### config.mk
export PLATFORM = asap7
export DESIGN_NAME = piso_serializer_async_rst_n
export DESIGN_NICKNAME = d
export VERILOG_FILES = /design/src/rtl/piso_pkg.sv /design/src/rtl/dff_async_rst_n_en.sv /design/src/rtl/piso_serializer_async_rst_n.sv
export SDC_FILE = /design/constraint.sdc
export NUM_CORES = 1
export LEC_CHECK = 0
export ABC_CLOCK_PERIOD_IN_PS = 403
export BUFFER_PORTS_ARGS = -buffer_cell BUFx2_ASAP7_75t_R
export CAP_MARGIN = 20
export CORE_MARGIN = 1
export CORE_UTILIZATION = 56
export CORNER = TC
export DETAILED_ROUTE_END_ITERATION = 16
export GPL_ROUTABILITY_DRIVEN = 0
export PLACE_DENSITY = 0.93
export RECOVER_POWER = 25
export SETUP_SLACK_MARGIN = 2.0
export SKIP_LAST_GASP = 1
export SLEW_MARGIN = 25
export SYNTH_ARGS = -nofsm -noshare
export SYNTH_HDL_FRONTEND = slang
export SYNTH_SLANG_ARGS = --single-unit
### constraint.sdc
# times in ps, capacitances in fF
create_clock -name clk -period 403 [get_ports clk]
set_input_delay 60.45 -clock clk [delete_from_list [all_inputs] [get_ports clk]]
set_output_delay 60.45 -clock clk [all_outputs]
set_load 2 [all_outputs]
### src/rtl/piso_pkg.sv
// -----------------------------------------------------------------------------
// piso_pkg
//   Shared types and helpers for the parallel-in/serial-out serializer.
//   - piso_state_e : serializer FSM state (IDLE waits for a word, SHIFT drains it)
//   - cnt_w()      : width of the bit counter for a given word width
// -----------------------------------------------------------------------------
package piso_pkg;

  typedef enum logic {
    IDLE  = 1'b0,
    SHIFT = 1'b1
  } piso_state_e;

  // Bit counter only has to reach WIDTH-1, so ceil(log2(WIDTH)) bits suffice.
  function automatic int cnt_w(input int width);
    return $clog2(width);
  endfunction

endpackage

### src/rtl/dff_async_rst_n_en.sv
// -----------------------------------------------------------------------------
// dff_async_rst_n_en
//   Generic enabled register with asynchronous active-low reset.
// Ports:
//   i_clk    rising-edge clock
//   i_rst_n  asynchronous active-low reset, loads RST_VAL
//   i_en     load enable
//   i_d      next value
//   o_q      registered value
// -----------------------------------------------------------------------------
module dff_async_rst_n_en #(
  parameter int               WIDTH   = 1,
  parameter logic [WIDTH-1:0] RST_VAL = {WIDTH{1'b0}}
) (
  input  logic             i_clk,
  input  logic             i_rst_n,
  input  logic             i_en,
  input  logic [WIDTH-1:0] i_d,
  output logic [WIDTH-1:0] o_q
);

  // Storage element: async clear, enabled capture otherwise.
  always_ff @(posedge i_clk or negedge i_rst_n) begin
    if (!i_rst_n) begin
      o_q <= RST_VAL;
    end else if (i_en) begin
      o_q <= i_d;
    end else begin
      o_q <= o_q;
    end
  end

endmodule

### src/rtl/piso_serializer_async_rst_n.sv
// -----------------------------------------------------------------------------
// piso_serializer_async_rst_n
//   Accepts a WIDTH-bit word over valid/ready and shifts it out one bit per
//   ser_en-high cycle, with first/last framing. A new word can be accepted on
//   the last bit of the current one, so consecutive words stream without gaps.
// Ports:
//   clk          rising-edge clock
//   async_rst_n  asynchronous active-low reset
//   in_valid     in_data is valid
//   in_ready     a word is accepted this cycle if in_valid is high
//   in_data      parallel word
//   ser_en       serial-side shift enable (0 freezes all serial state)
//   ser_out      current serial bit (0 when no word is active)
//   ser_valid    ser_out carries a data bit
//   ser_first    ser_out is the first bit of its word
//   ser_last     ser_out is the last bit of its word
// -----------------------------------------------------------------------------
module piso_serializer_async_rst_n
  import piso_pkg::*;
#(
  parameter int WIDTH     = 8,
  parameter bit MSB_FIRST = 1'b0
) (
  input  logic             clk,
  input  logic             async_rst_n,
  input  logic             in_valid,
  output logic             in_ready,
  input  logic [WIDTH-1:0] in_data,
  input  logic             ser_en,
  output logic             ser_out,
  output logic             ser_valid,
  output logic             ser_first,
  output logic             ser_last
);

  localparam int             CNT_W    = cnt_w(WIDTH);
  localparam logic [CNT_W-1:0] CNT_LAST = CNT_W'(WIDTH - 1);

  if (WIDTH < 2) begin : g_width_check
    $error("piso_serializer_async_rst_n: WIDTH must be >= 2");
  end

  logic [0:0]       r_state_bits;
  piso_state_e      w_state;
  piso_state_e      w_state_nxt;
  logic [WIDTH-1:0] r_shreg;
  logic [WIDTH-1:0] w_shreg_shifted;
  logic [CNT_W-1:0] r_bit_cnt;
  logic             w_cnt_last;
  logic             w_advance;
  logic             w_load;
  logic             w_out_bit;

  // State register kept in the shared flop cell; always enabled.
  dff_async_rst_n_en #(
    .WIDTH   (1),
    .RST_VAL (1'b0)
  ) u_state_reg (
    .i_clk   (clk),
    .i_rst_n (async_rst_n),
    .i_en    (1'b1),
    .i_d     (w_state_nxt),
    .o_q     (r_state_bits)
  );

  assign w_state    = piso_state_e'(r_state_bits);
  assign w_cnt_last = (r_bit_cnt == CNT_LAST);
  // Serial state only moves while a word is active and the link is enabled.
  assign w_advance  = (w_state == SHIFT) & ser_en;
  assign w_load     = in_valid & in_ready;

  // Vacated positions fill with zero; direction chosen by MSB_FIRST.
  assign w_shreg_shifted = MSB_FIRST ? {r_shreg[WIDTH-2:0], 1'b0}
                                     : {1'b0, r_shreg[WIDTH-1:1]};
  assign w_out_bit       = MSB_FIRST ? r_shreg[WIDTH-1] : r_shreg[0];

  // Next-state logic: leave SHIFT only after the last bit with nothing queued.
  always_comb begin
    w_state_nxt = w_state;
    case (w_state)
      IDLE: begin
        if (in_valid) begin
          w_state_nxt = SHIFT;
        end else begin
          w_state_nxt = IDLE;
        end
      end
      SHIFT: begin
        if (ser_en && w_cnt_last) begin
          w_state_nxt = in_valid ? SHIFT : IDLE;
        end else begin
          w_state_nxt = SHIFT;
        end
      end
      default: begin
        w_state_nxt = IDLE;
      end
    endcase
  end

  // Output decode: ready is independent of in_valid to avoid a comb loop upstream.
  always_comb begin
    in_ready  = 1'b0;
    ser_valid = 1'b0;
    ser_first = 1'b0;
    ser_last  = 1'b0;
    ser_out   = 1'b0;
    case (w_state)
      IDLE: begin
        in_ready = 1'b1;
      end
      SHIFT: begin
        in_ready  = w_cnt_last & ser_en;
        ser_valid = 1'b1;
        ser_first = (r_bit_cnt == {CNT_W{1'b0}});
        ser_last  = w_cnt_last;
        ser_out   = w_out_bit;
      end
      default: begin
        in_ready = 1'b0;
      end
    endcase
  end

  // Shift register: load takes priority so a back-to-back word replaces the last bit.
  always_ff @(posedge clk or negedge async_rst_n) begin
    if (!async_rst_n) begin
      r_shreg <= {WIDTH{1'b0}};
    end else if (w_load) begin
      r_shreg <= in_data;
    end else if (w_advance) begin
      r_shreg <= w_shreg_shifted;
    end else begin
      r_shreg <= r_shreg;
    end
  end

  // Bit counter: returns to 0 after the last bit instead of running through unused codes.
  always_ff @(posedge clk or negedge async_rst_n) begin
    if (!async_rst_n) begin
      r_bit_cnt <= {CNT_W{1'b0}};
    end else if (w_load) begin
      r_bit_cnt <= {CNT_W{1'b0}};
    end else if (w_advance) begin
      r_bit_cnt <= w_cnt_last ? {CNT_W{1'b0}} : (r_bit_cnt + CNT_W'(1));
    end else begin
      r_bit_cnt <= r_bit_cnt;
    end
  end

endmodule

==> run summary, run 1 <==
CELLS AND AREA
-------------------------------------------------------------------------------------
Count of nets after finishing                                                     107
Growth of design area from synthesis to finish                                  25.7%
Highest-count cells in the layout ignoring fill and taps                 BUFx2, INVx1, DFFASRHQNx1, TIEHIx1, NOR2x1
Number of diodes                                                                    0
Most frequent standard cell in the layout excluding fill and tap cells          BUFx2
Fraction of final layout cells with drive strength greater than 1               34.4%
Number of fillers in the final layout                                              90

YOSYS
-------------------------------------------------------------------------------------
Number of unique standard cell types used by synthesis                             21
Synthesized instance count                                                         65
Sequential cell area fraction in the yosys report                               47.1%
Average size of a mapped cell                                             0.148 sq um
Area of the mapped netlist                                                 9.65 sq um
Flops & latches, synth                                                             12
Number of warnings reported in the yosys synthesis log                              1

DRT
-------------------------------------------------------------------------------------
Total detailed-routing wirelength                                         166 microns
Drt initial violations                                                             11
DR WL/cell                                                               1.35 microns
Routed via count                                                                  686
Post-DR vias/cell                                                                5.58
Detailed-route DRC error count                                                      0
Length of the first detailed-routing pass in iterations                             4
Residual antenna-violating net count after detailed routing                         0

FLOW RUN
-------------------------------------------------------------------------------------
Maxcap violations                                                                   0

STA
-------------------------------------------------------------------------------------
Final worst path period share                                                   74.7%
Total count of hold-check failures in the final report                              0
Clock tree skew after final layout                                            2.37 ps
Pin slew with the least headroom to its limit                                 78.3 ps
Rel. slew slack                                                                 75.5%
Minimum clock period after layout                                              301 ps
Achievable Freq                                                              3320 MHz
Post-route setup slack                                                         102 ps
Max-slew violation count                                                            0
Unrepaired setup endpoints after global routing                                 false
Setup TNS                                                                        0 ps
Number of failing setup endpoints in the final timing report                        0

WORST SETUP PATH
-------------------------------------------------------------------------------------
Startpoint class of the critical path                                            flop
Required time of the critical path                                             343 ps
Highest net fanout along the worst path                                             8
Crit end category                                                         output port
Arrival time at the worst endpoint                                             241 ps
Worst Setup Path Type                                                    flop to output port

PLACED DESIGN
-------------------------------------------------------------------------------------
Port Buffers                                                                       16
Worst slack at placement                                                       150 ps
Estimated wirelength of the detail-placed design                          138 microns

GLOBAL ROUTE
-------------------------------------------------------------------------------------
Global-route usage over all layers                                              5.99%
Global-route wire length before repair                                    267 microns
Pin count of the biggest net entering global routing                               13
Via count of the first global-routing pass                                        681
Overflow left after global routing                                                  0

POWER AND IR DROP
-------------------------------------------------------------------------------------
Power after layout                                                           0.147 mW
Leakage Power                                                                 7.21 nW
Power per cell area                                                      12200 mW/mm^2
Worst supply voltage drop on vdd                                              3.16 mV

RUN STATUS
-------------------------------------------------------------------------------------
Run status                                                               complete, no violations

FLOORPLAN
-------------------------------------------------------------------------------------
Placeable core area                                                        16.6 sq um
Die area                                                                   37.8 sq um
Io pins                                                                            17
Die boundary height                                                      6.15 microns
Initial Util                                                                    58.1%
Placement Rows                                                                     15
Horiz. Die Dim                                                           6.15 microns

CLOCK TREE
-------------------------------------------------------------------------------------
Clock tree from TritonCTS                                                       built
Post-cts sizing count                                                               0
Post-CTS setup-driven buffer insertion count                                        0
Clk Latency, worst-skew pair                                                    40 ps
Clock transition at the registers of the reported paths                         21 ps
Total CTS buffers                                                                   3
Hold Buf Count CTS                                                                  0
Clock buffer depth                                                                  2
Root Buffer                                                                     BUFx2
Total number of H-tree levels                                                       1
Count of clock tree sinks                                                          12

MIN PATH
-------------------------------------------------------------------------------------
Type of the most critical hold path                                      input port to asynchronous set/reset pin

[metal layers]
metal	vias up	GRT usage (%)	routed length [microns]
M3	51	12.0	82
M7	-	0	0
M6	0	0	0
M1	260	-	-
M5	0	3.88	12
M4	15	2.13	19
M2	360	11.5	51
[stage by stage]
stage | cells | area [sq um] | utilization, % | hold slack (ps)
after global placement | 120 | 11.9 | 71.7 | 57.9
after CTS | 123 | 12.1 | 73.0 | 17.2
after floorplan | 76 | 10.1 | - | 39.3
after detailed placement | 120 | 11.9 | 71.7 | 58.4
after global routing | 123 | 12.1 | 73.0 | 15.4
final | 123 | 12.1 | 73.0 | 16.2
[layout make-up]
type | instances | area (sq um) | share of cell area (%)
Clock buffer | 3 | 0.219 | 1.80
Tap cell | 30 | 0.875 | 7.21
Inverter | 15 | 0.656 | 5.41
Timing Repair Buffer | 16 | 1.17 | 9.62
Tie cell | 12 | 0.525 | 4.33
Sequential cell | 12 | 4.55 | 37.5
Multi-Input combinational cell | 35 | 4.14 | 34.1
[worst paths after layout]
| path | end | start | slack [ps] | depth (start not counted) |
|---|---|---|---|---|
| max | ser_first | u_state_reg.o_q$_DFF_PN0_ | 102 | 3 |
| min | r_shreg[5]$_DFFE_PN0P_ | async_rst_n | 16 | 1 |
| max reg2reg | r_shreg[4]$_DFFE_PN0P_ | r_bit_cnt[0]$_DFFE_PN0P_ | 179 | 4 |
| min reg2reg | r_shreg[3]$_DFFE_PN0P_ | r_shreg[4]$_DFFE_PN0P_ | 58 | 1 |
| max in group asynchronous | r_bit_cnt[0]$_DFFE_PN0P_ | async_rst_n | 369 | 1 |
| min in group clk | r_shreg[7]$_DFFE_PN0P_ | in_data[7] | 42 | 2 |
[flip-flops by register name (all words and copies together) (netlist names)]
register         cells
r_shreg              8
r_bit_cnt            3
u_state_reg.o_q      1
[where the power goes]
group / total (mW) / switching, mW / internal, mW
Sequential: 0.0690 / 0.0168 / 0.0522
Clock: 0.0183 / 0.0106 / 0.00768
Combinational: 0.0602 / 0.0273 / 0.0330
[Yosys cell counts]
cell	instances	area (sq um)
AO211x2	1	0.233
NOR2x1	7	0.612
AO221x2	6	0.962
NOR3x2	1	0.292
BUFx4f	1	0.117
AO21x1	3	0.262
INVx1	15	0.656
TIEHIx1	1	0.0437
OR2x2	1	0.0875
OA21x2	1	0.102
AND2x4	1	0.146
DFFASRHQNx1	12	4.55
XNOR2x2	1	0.160
AND4x2	1	0.117
NAND2x1	3	0.262
AND3x1	3	0.262
OR3x1	2	0.175
BUFx6f	1	0.146
OAI21x1	1	0.117
AOI21x1	1	0.117
AO32x1	2	0.233
[cell families after synthesis]
logic type,count (synthesis),synth area share [%]
other cells,1,0.453
flops,12,47.1
xor+xnor,1,1.66
buf+inv,17,9.52
simple gates,19,20.2
compound gates,15,21.0
[critical path: stages, from the launching register on]
cell,delay (ps)
DFFASRHQNx1,91
INVx1,44
AND4x2,43
BUFx2,22
(Power assumes the default switching activity.)
==> inputs of run 2 (changes only) <==
- ABC_CLOCK_PERIOD_IN_PS: 403 -> 260
- CORE_UTILIZATION: 56 -> 47
- PLACE_DENSITY: 0.93 -> 0.85
- clock period: 403 -> 260 ps (I/O delays scaled with it)
==> run 2 against run 1 <==
  * Non-clock buffer count rose by 3
  * Combinational power rose by 65%
  * Clock power rose by 130%
  * Worst hold slack got worse by 5.7 ps
  * Global-route usage fell by 0.81 points
  * Register-to-register slack got worse by 130 ps
  * Clock-buffer cell count rose by 1
  * Core utilization fell by 7.8 points
  * Setup slack got worse by 92 ps
  * Sequential cell count did not move
  * First-iteration DRC count rose by 110%
  * Die area rose by 13%
  * Largest power group unchanged
==> run summary, run 2 (synthesized netlist as in run 1, its figures left out) <==
POWER AND IR DROP
-------------------------------------------------------------------------------------
Power per cell area                                                      19400 mW/mm^2
Worst supply voltage drop on vdd                                              5.33 mV
Leakage Power                                                                 7.84 nW
Power after layout                                                           0.246 mW

CELLS AND AREA
-------------------------------------------------------------------------------------
Count of nets after finishing                                                     110
Layout Cell Area excl Fill                                                 12.6 sq um
Largest reg by FF count                                                       r_shreg
Fraction of final layout cells with drive strength greater than 1               38.1%
Area used by sequential logic in the layout                                4.55 sq um
Largest registers in the final layout                                    r_shreg x8, r_bit_cnt x3, u_state_reg.o_q x1
Highest-count cells in the layout ignoring fill and taps                 BUFx2, INVx1, DFFASRHQNx1, TIEHIx1, NOR2x1
Number of diodes                                                                    0
Final core utilization                                                          65.2%
Number of fillers in the final layout                                             115
Growth of design area from synthesis to finish                                  30.8%
Most frequent standard cell in the layout excluding fill and tap cells          BUFx2
Total area of multi-input combinational cells                              4.16 sq um
Max FFs per register                                                                8

FLOORPLAN
-------------------------------------------------------------------------------------
Placeable core area                                                        19.4 sq um
Die boundary height                                                      6.53 microns
Placement Rows                                                                     16
Die area                                                                   42.7 sq um
Horiz. Die Dim                                                           6.53 microns
Io pins                                                                            17
Initial Util                                                                    49.9%

WORST SETUP PATH
-------------------------------------------------------------------------------------
Startpoint class of the critical path                                            flop
Launch point of the critical path                                        r_bit_cnt[2]$_DFFE_PN0P_
Highest net fanout along the worst path                                             5
Arrival time at the worst endpoint                                             212 ps
Required time of the critical path                                             221 ps
End point of the critical path                                               in_ready
Worst Setup Path Type                                                    flop to output port
Crit end category                                                         output port
Count of cells along the worst register-to-register path                            4
Startpoint of the lowest-slack register-to-register path                 r_bit_cnt[2]$_DFFE_PN0P_
Internal reg-to-reg setup slack                                                 47 ps
FF-to-FF End                                                             r_shreg[3]$_DFFE_PN0P_

GLOBAL ROUTE
-------------------------------------------------------------------------------------
Global-route usage over all layers                                              5.17%
Via count of the first global-routing pass                                        636
Global-route wire length before repair                                    273 microns
Overflow left after global routing                                                  0
Pin count of the biggest net entering global routing                               13

STA
-------------------------------------------------------------------------------------
Setup TNS                                                                        0 ps
Number of failing setup endpoints in the final timing report                        0
Clock tree skew after final layout                                            2.72 ps
Total count of hold-check failures in the final report                              0
Rel. slew slack                                                                 81.7%
Unrepaired setup endpoints after global routing                                 false
Achievable Freq                                                              3990 MHz
Pin slew with the least headroom to its limit                                 58.7 ps
Max-slew violation count                                                            0
Post-route setup slack                                                        9.46 ps
Final worst path period share                                                   96.4%
Minimum clock period after layout                                              251 ps

PLACED DESIGN
-------------------------------------------------------------------------------------
Estimated wirelength of the detail-placed design                          133 microns
Port Buffers                                                                       16
Worst slack at placement                                                      40.5 ps
Post-DP Area                                                               12.1 sq um

CLOCK TREE
-------------------------------------------------------------------------------------
Total number of H-tree levels                                                       1
Root Buffer                                                                     BUFx2
Clock buffer depth                                                                  2
Total CTS buffers                                                                   3
Count of clock tree sinks                                                          12
Clock transition at the registers of the reported paths                         23 ps
Clock tree from TritonCTS                                                       built
Clk Latency, worst-skew pair                                                    40 ps

DRT
-------------------------------------------------------------------------------------
Detailed-route DRC error count                                                      0
Drt initial violations                                                             23
DR WL/cell                                                               1.28 microns
Post-DR vias/cell                                                                5.31
Routed via count                                                                  685
Residual antenna-violating net count after detailed routing                         0
Length of the first detailed-routing pass in iterations                             3
Total detailed-routing wirelength                                         165 microns

FLOW RUN
-------------------------------------------------------------------------------------
Maxcap violations                                                                   0

MIN PATH
-------------------------------------------------------------------------------------
Type of the most critical hold path                                      input port to asynchronous set/reset pin

RUN STATUS
-------------------------------------------------------------------------------------
Run status                                                               complete, no violations

-- run 2: per-stage QoR --
step / hold WS (ps) / cells
6_report: 10.4 / 129
5_1_grt: 9.07 / 129
3_3_place_gp: 43.6 / 123
3_5_place_dp: 44.0 / 123
4_1_cts: 10.7 / 128
2_1_floorplan: 17.8 / 76
-- run 2: critical path: stages (launching register included) --
cell and delay [ps]:
DFFASRHQNx1 79, NOR3x2 30, AO21x2 36, BUFx2 26
-- run 2: area by class of cell --
cell class | instances | share of cell area, %
clock buffer | 4 | 3.12
inverter | 15 | 5.20
multi-input combinational | 35 | 32.9
sequential | 12 | 36.0
tap | 32 | 7.39
tie | 12 | 4.16
timing repair buffer | 19 | 11.2
-- run 2: what timing repair did --
item	in CTS	in global routing
resized for setup	0	1
setup endpoints to repair	0	1
hold endpoints to repair	12	0
setup buffers	0	1
hold buffers	1	0
-- run 2: worst min-delay path by stage --
| stage | endpoint | slack, ps |
|---|---|---|
| 2_1_floorplan | r_bit_cnt[0]$_DFFE_PN0P_ | 18 |
| 3_3_place_gp | r_shreg[4]$_DFFE_PN0P_ | 44 |
| 3_5_place_dp | r_shreg[4]$_DFFE_PN0P_ | 44 |
| 4_1_cts | r_shreg[2]$_DFFE_PN0P_ | 11 |
| 5_1_grt | r_shreg[5]$_DFFE_PN0P_ | 9 |
| 6_report | r_shreg[4]$_DFFE_PN0P_ | 10 |
-- run 2: power breakdown --
part           total (mW)  internal, mW  leakage [nW]  switching [mW]
combinational      0.0996        0.0548          5.39          0.0448
sequential          0.104        0.0807          2.01          0.0231
clock              0.0421        0.0246         0.443          0.0175
total               0.246         0.160          7.84          0.0854
-- run 2: layer usage --
metal / vias to the layer above / global-route usage, % / wire length [microns]
M1: 267 / - / -
M2: 365 / 11.5 / 60
M3: 39 / 9.04 / 76
M4: 14 / 2.10 / 14
M5: 0 / 3.07 / 13
M6: 0 / 0 / 0
M7: - / 0 / 0
==> inputs of run 3 (changes only) <==
- BUFFER_PORTS_ARGS: -buffer_cell BUFx2_ASAP7_75t_R -> -buffer_cell BUFx3_ASAP7_75t_R
==> run 3 against run 2 <==
  * Die area is the same
  * Clock-buffer cell count did not move
  * Maximum frequency is 1.0% lower
  * Worst hold slack lost 1.3 ps
  * Power rose by 3.9%
  * Global-route usage rose by 0.21 points
  * Largest power group is now combinational cells
==> run summary, run 3 (synthesized netlist as in run 1, its figures left out) <==
RUN STATUS
-------------------------------------------------------------------------------------
Run status                                                               complete, no violations

CELLS AND AREA
-------------------------------------------------------------------------------------
Largest registers in the final layout                                    r_shreg x8, r_bit_cnt x3, u_state_reg.o_q x1
Highest-count cells in the layout ignoring fill and taps                 BUFx3, INVx1, DFFASRHQNx1, TIEHIx1, NOR2x1
Count of nets after finishing                                                     111
Fraction of final layout cells with drive strength greater than 1               38.8%
Final core utilization                                                          66.8%
Most frequent standard cell in the layout excluding fill and tap cells          BUFx3
Max FFs per register                                                                8
Largest reg by FF count                                                       r_shreg
Growth of design area from synthesis to finish                                  34.0%
Number of diodes                                                                    0

WORST SETUP PATH
-------------------------------------------------------------------------------------
Cell chain of the critical path                                          NOR3x2 > AO21x1 > BUFx3
Required time of the critical path                                             221 ps
Highest net fanout along the worst path                                             5
Delay of the slowest cell on the worst path                                     83 ps
Count of buffering cells on the critical path with inverters included               1
Worst Setup Path Type                                                    flop to output port
Arrival time at the worst endpoint                                             214 ps
Slowest-stage cell, CP                                                    DFFASRHQNx1
Launch point of the critical path                                        r_bit_cnt[2]$_DFFE_PN0P_
Startpoint class of the critical path                                            flop
Startpoint of the lowest-slack register-to-register path                 r_bit_cnt[2]$_DFFE_PN0P_
Crit end category                                                         output port
Cell family contributing the most delay on the critical path               flip-flops

MIN PATH
-------------------------------------------------------------------------------------
Type of the most critical hold path                                      input port to asynchronous set/reset pin

POWER AND IR DROP
-------------------------------------------------------------------------------------
Power per cell area                                                      19700 mW/mm^2
Leakage Power                                                                 8.56 nW
Worst supply voltage drop on vdd                                              5.38 mV
Power after layout                                                           0.255 mW

PLACED DESIGN
-------------------------------------------------------------------------------------
Estimated wirelength of the detail-placed design                          131 microns
Port Buffers                                                                       16

STA
-------------------------------------------------------------------------------------
Total count of hold-check failures in the final report                              0
Post-route worst hold slack                                                   9.10 ps
Unrepaired setup endpoints after global routing                                  true
Minimum clock period after layout                                              253 ps
Achievable Freq                                                              3950 MHz
Final worst path period share                                                   97.3%
Number of failing setup endpoints in the final timing report                        0
Rel. slew slack                                                                 81.0%
Clock tree skew after final layout                                            3.11 ps
Max-slew violation count                                                            0
Pin slew with the least headroom to its limit                                 60.8 ps

FLOORPLAN
-------------------------------------------------------------------------------------
Horiz. Die Dim                                                           6.53 microns
Io pins                                                                            17
Initial Util                                                                    49.9%
Die boundary height                                                      6.53 microns
Die area                                                                   42.7 sq um
Placement Rows                                                                     16
Placeable core area                                                        19.4 sq um

DRT
-------------------------------------------------------------------------------------
DR WL/cell                                                               1.30 microns
Post-DR vias/cell                                                                5.26
Routed via count                                                                  684
Residual antenna-violating net count after detailed routing                         0
Detailed-route DRC error count                                                      0
Drt initial violations                                                              8
Total detailed-routing wirelength                                         169 microns
Length of the first detailed-routing pass in iterations                             3

GLOBAL ROUTE
-------------------------------------------------------------------------------------
Pin count of the biggest net entering global routing                               13
Global-route usage over all layers                                              5.38%
Via count of the first global-routing pass                                        692
Overflow left after global routing                                                  0
Global-route wire length before repair                                    282 microns

CLOCK TREE
-------------------------------------------------------------------------------------
Count of clock tree sinks                                                          12
Total CTS buffers                                                                   3
Clk Latency, worst-skew pair                                                    42 ps
Clock tree from TritonCTS                                                       built
Root Buffer                                                                     BUFx2
Total number of H-tree levels                                                       1
Clock transition at the registers of the reported paths                         24 ps
Clock buffer depth                                                                  2

FLOW RUN
-------------------------------------------------------------------------------------
Maxcap violations                                                                   0

==> run 3: changes by cell type in the layout (fill, tap and decap cells not counted), sizes merged <==
cell	previous run	this run
BUF	23	24
==> run 3: path summary, 6_finish.rpt <==
kind	end	slack, ps	depth (start not counted)
worst max-delay path	in_ready	7	3
worst min register to register	r_shreg[3]$_DFFE_PN0P_	60	1
min in group clk	r_shreg[7]$_DFFE_PN0P_	17	2
worst min-delay path	r_shreg[1]$_DFFE_PN0P_	9	2
worst max register to register	r_shreg[6]$_DFFE_PN0P_	39	4
max in group asynchronous	r_bit_cnt[1]$_DFFE_PN0P_	232	2
==> run 3: where the power goes <==
group / internal [mW] / leakage, nW / total (mW) / switching, mW
registers: 0.0807 / 2.01 / 0.103 / 0.0228
clock network: 0.0246 / 0.443 / 0.0436 / 0.0189
logic: 0.0609 / 6.10 / 0.108 / 0.0473
==> run 3: routing by layer <==
layer	track usage (%)	wire [microns]
M5	3.07	11
M6	0	0
M7	0	0
M4	2.10	10
M2	11.2	64
M3	10.2	83
==> run 3: per-stage QoR <==
stage                     instance area (sq um)  TNS [ps]  setup WS, ps  instances
after detailed placement                   12.3         0          39.5        123
after global routing                       12.9    -0.335        -0.335        130
after floorplan                            10.1         0          44.4         76
after CTS                                  12.8         0          2.95        129
after global placement                     12.3         0          45.3        123
final                                      12.9         0          6.91        130
==> run 3: cell type report <==
class / instances / area, sq um
multi-input combinational: 35 / 4.14
clock buffer: 4 / 0.394
tie: 12 / 0.525
timing repair buffer: 20 / 1.72
inverter: 15 / 0.671
sequential: 12 / 4.55
fill: 95 / 6.43
tap: 32 / 0.933
==> run 3: timing repair <==
item                                   4_1_cts  5_1_grt
endpoints found under the hold margin       12        0
cloned                                       0        0
hold buffers                                 1        0
gates resized for setup                      0        1
setup buffers                                1        1
setup endpoints to repair                    1        2
